### src/rtl/port_uart_tx_if.sv
// Port-side bus of the UART transmitter: the computer's write strobe and data,
// the overrun-clear strobe, and the serial line and status byte going back.
interface port_uart_tx_if;
    logic       wr_en;
    logic [7:0] wr_data;
    logic       clr_ovr;
    logic       tx;
    logic [7:0] status;

    modport master (
        output wr_en,
        output wr_data,
        output clr_ovr,
        input  tx,
        input  status
    );

    modport slave (
        input  wr_en,
        input  wr_data,
        input  clr_ovr,
        output tx,
        output status
    );
endinterface

### src/rtl/port_uart_tx.sv
// UART transmitter behind a computer output port. Written bytes go into a
// four-entry FIFO. A serialiser sends each byte as one start bit, eight data
// bits (LSB first) and one stop bit, with CLKS_PER_BIT clocks per bit. The
// status byte reports overrun, busy, full, empty and the FIFO occupancy.
module port_uart_tx #(
    parameter int CLKS_PER_BIT = 4,
    parameter int DEPTH        = 4
) (
    input logic           clk,
    input logic           reset,
    port_uart_tx_if.slave bus
);

    typedef enum logic [1:0] {IDLE, START, DATA, STOP} state_t;

    localparam int             CW         = (CLKS_PER_BIT > 1) ? $clog2(CLKS_PER_BIT) : 1;
    localparam logic [CW-1:0]  BAUD_LAST  = CW'(CLKS_PER_BIT - 1);
    localparam logic [2:0]     FULL_COUNT = 3'(DEPTH);

    state_t        state;
    state_t        state_n;
    logic [CW-1:0] baud_cnt;
    logic [CW-1:0] baud_n;
    logic [2:0]    bit_idx;
    logic [2:0]    bit_n;
    logic [7:0]    shift_reg;
    logic [7:0]    shift_n;

    logic [7:0]    mem [0:3];
    logic [1:0]    wr_ptr;
    logic [1:0]    rd_ptr;
    logic [2:0]    count;
    logic [2:0]    count_n;
    logic          overrun;
    logic          overrun_n;

    logic          pop;
    logic          push;
    logic          drop;

    logic          tx_q;
    logic          tx_n;
    logic [7:0]    status_q;
    logic [7:0]    status_n;

    assign bus.tx     = tx_q;
    assign bus.status = status_q;

    // Serialiser next state. In IDLE a waiting byte is popped straight into the
    // shift register so the start bit goes out on the very next edge. The baud
    // counter restarts at zero on every state change and every data-bit change.
    always_comb begin
        state_n = state;
        baud_n  = baud_cnt;
        bit_n   = bit_idx;
        shift_n = shift_reg;
        pop     = 1'b0;
        case (state)
            IDLE: begin
                if (count != 3'd0) begin
                    pop     = 1'b1;
                    shift_n = mem[rd_ptr];
                    bit_n   = 3'd0;
                    baud_n  = '0;
                    state_n = START;
                end
            end
            START: begin
                if (baud_cnt == BAUD_LAST) begin
                    baud_n  = '0;
                    bit_n   = 3'd0;
                    state_n = DATA;
                end else begin
                    baud_n = baud_cnt + 1'b1;
                end
            end
            DATA: begin
                if (baud_cnt == BAUD_LAST) begin
                    baud_n = '0;
                    if (bit_idx == 3'd7) begin
                        state_n = STOP;
                    end else begin
                        bit_n = bit_idx + 3'd1;
                    end
                end else begin
                    baud_n = baud_cnt + 1'b1;
                end
            end
            STOP: begin
                if (baud_cnt == BAUD_LAST) begin
                    baud_n  = '0;
                    state_n = IDLE;
                end else begin
                    baud_n = baud_cnt + 1'b1;
                end
            end
            default: begin
                state_n = IDLE;
                baud_n  = '0;
                bit_n   = 3'd0;
            end
        endcase
    end

    // FIFO bookkeeping. A full FIFO still accepts a write when the serialiser
    // pops in the same cycle. A dropped write sets overrun, and that wins over a
    // simultaneous clear.
    always_comb begin
        push      = bus.wr_en && ((count < FULL_COUNT) || pop);
        drop      = bus.wr_en && !push;
        count_n   = count + {2'b00, push} - {2'b00, pop};
        overrun_n = overrun;
        if (drop) begin
            overrun_n = 1'b1;
        end else if (bus.clr_ovr) begin
            overrun_n = 1'b0;
        end
    end

    // The line level and status byte come from post-edge values, so both
    // outputs are registered yet reflect the state entered at that same edge.
    always_comb begin
        tx_n = 1'b1;
        case (state_n)
            IDLE:    tx_n = 1'b1;
            START:   tx_n = 1'b0;
            DATA:    tx_n = shift_n[bit_n];
            STOP:    tx_n = 1'b1;
            default: tx_n = 1'b1;
        endcase
        status_n = {overrun_n, (state_n != IDLE), (count_n == FULL_COUNT),
                    (count_n == 3'd0), 1'b0, count_n};
    end

    // Serialiser state register and registered outputs. Reset aborts any frame
    // and returns the line to idle high.
    always_ff @(posedge clk) begin
        if (reset) begin
            state     <= IDLE;
            baud_cnt  <= '0;
            bit_idx   <= 3'd0;
            shift_reg <= 8'h00;
            tx_q      <= 1'b1;
            status_q  <= 8'h10;
        end else begin
            state     <= state_n;
            baud_cnt  <= baud_n;
            bit_idx   <= bit_n;
            shift_reg <= shift_n;
            tx_q      <= tx_n;
            status_q  <= status_n;
        end
    end

    // FIFO pointers, occupancy and sticky overrun. Reset discards queued bytes.
    always_ff @(posedge clk) begin
        if (reset) begin
            wr_ptr  <= 2'd0;
            rd_ptr  <= 2'd0;
            count   <= 3'd0;
            overrun <= 1'b0;
        end else begin
            if (push) begin
                wr_ptr <= wr_ptr + 2'd1;
            end
            if (pop) begin
                rd_ptr <= rd_ptr + 2'd1;
            end
            count   <= count_n;
            overrun <= overrun_n;
        end
    end

    // FIFO storage. The head is read combinationally during the pop, so a
    // same-cycle write into the slot being freed cannot corrupt the popped byte.
    always_ff @(posedge clk) begin
        if (!reset && push) begin
            mem[wr_ptr] <= bus.wr_data;
        end
    end

endmodule
### src/flat_wrapper.sv
// flat-port wrapper written by rule: the top's interface ports become plain ports
module port_uart_tx_flat 
#(
    parameter int CLKS_PER_BIT = 4,
    parameter int DEPTH        = 4
)
  (clk, reset, bus_wr_en, bus_wr_data, bus_clr_ovr, bus_tx, bus_status);
  port_uart_tx_if bus_i ();
  input logic clk;
  input logic reset;
  input wire logic [$bits(bus_i.wr_en)-1:0] bus_wr_en;
  input wire logic [$bits(bus_i.wr_data)-1:0] bus_wr_data;
  input wire logic [$bits(bus_i.clr_ovr)-1:0] bus_clr_ovr;
  output wire logic [$bits(bus_i.tx)-1:0] bus_tx;
  output wire logic [$bits(bus_i.status)-1:0] bus_status;
  assign bus_i.wr_en = bus_wr_en;
  assign bus_i.wr_data = bus_wr_data;
  assign bus_i.clr_ovr = bus_clr_ovr;
  assign bus_tx = bus_i.tx;
  assign bus_status = bus_i.status;
  port_uart_tx #(.CLKS_PER_BIT(CLKS_PER_BIT), .DEPTH(DEPTH)) u_core (.clk(clk), .reset(reset), .bus(bus_i));
endmodule
### config.mk
export PLATFORM = asap7
export DESIGN_NAME = port_uart_tx_flat
export DESIGN_NICKNAME = d
export VERILOG_FILES = /design/src/rtl/port_uart_tx_if.sv /design/src/rtl/port_uart_tx.sv /design/src/flat_wrapper.sv
export SDC_FILE = /design/constraint.sdc
export NUM_CORES = 1
export LEC_CHECK = 0
export BUFFER_PORTS_ARGS = -buffer_cell BUFx2_ASAP7_75t_R
export CAP_MARGIN = 10
export CORE_MARGIN = 1
export CORE_UTILIZATION = 60
export CORNER = TC
export CTS_BUF_LIST = BUFx8_ASAP7_75t_R
export CTS_CLUSTER_SIZE = 24
export DETAILED_ROUTE_END_ITERATION = 7
export PLACE_DENSITY = 0.85
export SYNTH_ARGS = -nofsm -noshare
export SYNTH_HDL_FRONTEND = slang
export SYNTH_SLANG_ARGS = --single-unit
### constraint.sdc
# times in ps, capacitances in fF
create_clock -name clk -period 540 [get_ports clk]
set_input_delay 162 -clock clk [delete_from_list [all_inputs] [get_ports clk]]
set_output_delay 162 -clock clk [all_outputs]
set_load 0.5 [all_outputs]
==> impl_results.md <==
- Post-synth cell types: 36
- TritonCTS clock tree: built
- Worst Tran Pin Value: 257 ps
- Die H: 10.7 um
- Hold WC Path Type: reg2reg
- Avg WL per Cell: 1.54 um
- Pre-antenna DRT Iters: 4
- Mapped cell area: 44.9 sq um
- Synth Register Bits: 61
- Slowest stage delay, CP: 76 ps
- Clock skew: 2.98 ps
- Layout cell share with drive strength beyond 1: 39.8%
- Global route overflow: 0
- Post-CTS Setup Inserts: 0
- GP Congestion: 0.547
- CTS root buf: BUFx8
- Hold slack: 65.8 ps
- Worst Setup Start Kind: flip-flop
- Full die area: 113 sq um
- Largest net degree at the start of global routing: 33
- Slew Viols, Final: 0
- Peak VDD IR: 3.04 mV
- PortBufs: 19
- Num CTS Buffers: 9
- CP max stage cell: DFFHQNx1
- Fin. Hold Viols: 0
- Max Cap Violations: 0
- Global Route Usage Sum: 7.53%
- Antenna-violating nets left: 0
- Core Box Area: 71.9 sq um
- Cell Rows: 31
- Max Fclk: 2610 MHz
- CTS sink cnt: 61
- CP endpoint kind: flip-flop
- DR vias/cell: 6.53
- HPWL after detailed placement: 451 um
- Number of global-route vias before repair: 2,559
- Clock transition at path regs: 15 ps
- Min cycle time layout: 383 ps
- CP dominant cell by count: NAND2x1
- Commonest non-fill, non-tap cell in the layout: DFFHQNx1
- YS warnings: 1
- RSZ-0062 raised after global routing: no
- Avg Inst Size Synth: 0.129 sq um
- CP Data Arrival Time: 423 ps
- Status: finished, final reports clean
- P_leak: 40.5 nW
- Mapped Cells: 347
- Relative slew slack: 19.8%
- H-tree depth reported by CTS: 3
- Largest register FFs: 32
- Clock buffer depth: 2
- Drt drc: 0
- Post_cts resized: 0
- IO Pins: 21
- DRT Wirelength: 646 um
- Starting DRT DRC Count: 51
- Max FO, Critical Path: 15
- CP required: 580 ps
- Detailed-route via count: 2,736
- Initial Util: 62.5%
- Final Net Count: 364
- Most frequent cells in the layout: 61 x DFFHQNx1, 59 x NAND2x1, 44 x INVx1
- Layout area overhead: 6.92%
- First-pass GRT wire length: 1.10 mm
- PwrDens: 12,500 mW/mm^2
- Die width: 10.7 um
- Sequential share of the synthesized area: 39.6%
- CTS Hold Bufs: 0
- Crit share post-route: 71.0%
- Clock latency on the worst-skew pair: 52 ps
- Critical path class: reg2reg
- Ant. Diodes: 0
- Syn_nets: 359
- Crit path cell chain: NAND3x1 -> NAND2x1 -> OA211x2 -> XOR2x2 -> NAND2x1 -> AO31x2
- Setup violations, final: 0
- Setup_tns: 0 ps
-- where the power goes --
part / internal (W) / leakage [nW] / switching [W]
sequential: 0.000204 / 13.7 / 0.0000361
combinational: 0.000138 / 23.9 / 0.0000992
clock: 0.0000716 / 2.93 / 0.0000501
-- cell type report --
class,count,area (sq um)
inverter,42,1.84
sequential,61,17.8
fill,380,23.9
tie,1,0.0437
timing repair buffer,19,1.39
multi-input combinational,218,22.9
tap,62,1.81
clock inverter,5,0.321
clock buffer,11,1.92
-- per-stage QoR --
stage	total power, W	setup WS [ps]	instance area, sq um	utilization [%]	instances
2_1_floorplan	0.000471	200	44.9	-	347
4_1_cts	0.000601	157	48.0	66.8	419
3_5_place_dp	0.000481	154	45.8	63.7	403
6_report	0.000600	157	48.0	66.8	419
3_3_place_gp	0.000479	156	45.8	63.7	403
5_1_grt	0.000619	144	48.0	66.8	419
-- cells by family after synthesis --
group                     Yosys count  share of synthesized area (%)
and+or+nand+nor                   122                           24.6
AOI/OAI and AO/OA                  88                           23.6
buffers and inverters              67                           9.29
DFF                                61                           39.6
xor gates and xnor gates            8                           2.86
other                               1                         0.0974
-- path summary, 6_finish.rpt --
check                             from          endpoint  slack [ps]  cells after the start
setup reg to reg  u_core.bus.status[2]     u_core.bus.tx         157                      6
hold reg to reg       u_core.mem[2][2]  u_core.mem[2][2]          66                      2
hold / removal        u_core.mem[2][2]  u_core.mem[2][2]          66                      2
setup / recovery  u_core.bus.status[2]     u_core.bus.tx         157                      6
-- metal layers --
layer | up-vias | track usage [%] | wire (um)
M6 | 0 | 0 | 0
M3 | 105 | 14.9 | 307
M4 | 24 | 2.09 | 35
M7 | - | 0 | 0
M5 | 0 | 3.11 | 21
M1 | 1144 | - | -
M2 | 1463 | 16.6 | 282
-- worst max-delay path, delay by kind of cell, from the launching register on --
kind	cells	cell delay, ps
XOR/XNOR	1	30
AND/OR/NAND/NOR	3	159
flip-flops	1	76
AO/OA/AOI/OAI	2	104
-- synthesized netlist by cell type, drive strengths merged --
cell	n	area, sq um
OA211	18	2.10
TIELO	1	0.0437
OR5	1	0.117
AO221	1	0.160
NOR3	1	0.160
XNOR2	5	0.802
AND3	6	0.525
OA33	3	0.437
AOI21	4	0.467
BUF	25	2.33
NAND3	1	0.160
AND4	1	0.102
OA22	2	0.292
OAI22	1	0.146
AO31	1	0.233
OAI21	1	0.117
NOR2	10	0.933
OA31	8	1.75
AO22	1	0.131
XOR2	3	0.481
OR4	2	0.204
DFFHQN	61	17.8
NAND2	59	5.16
INV	42	1.84
AND2	26	2.36
OR3	9	0.787
AO33	1	0.146
AO21	13	1.14
OR2	6	0.525
OA21	34	3.47
No activity file was read; power rests on OpenSTA's default activity.
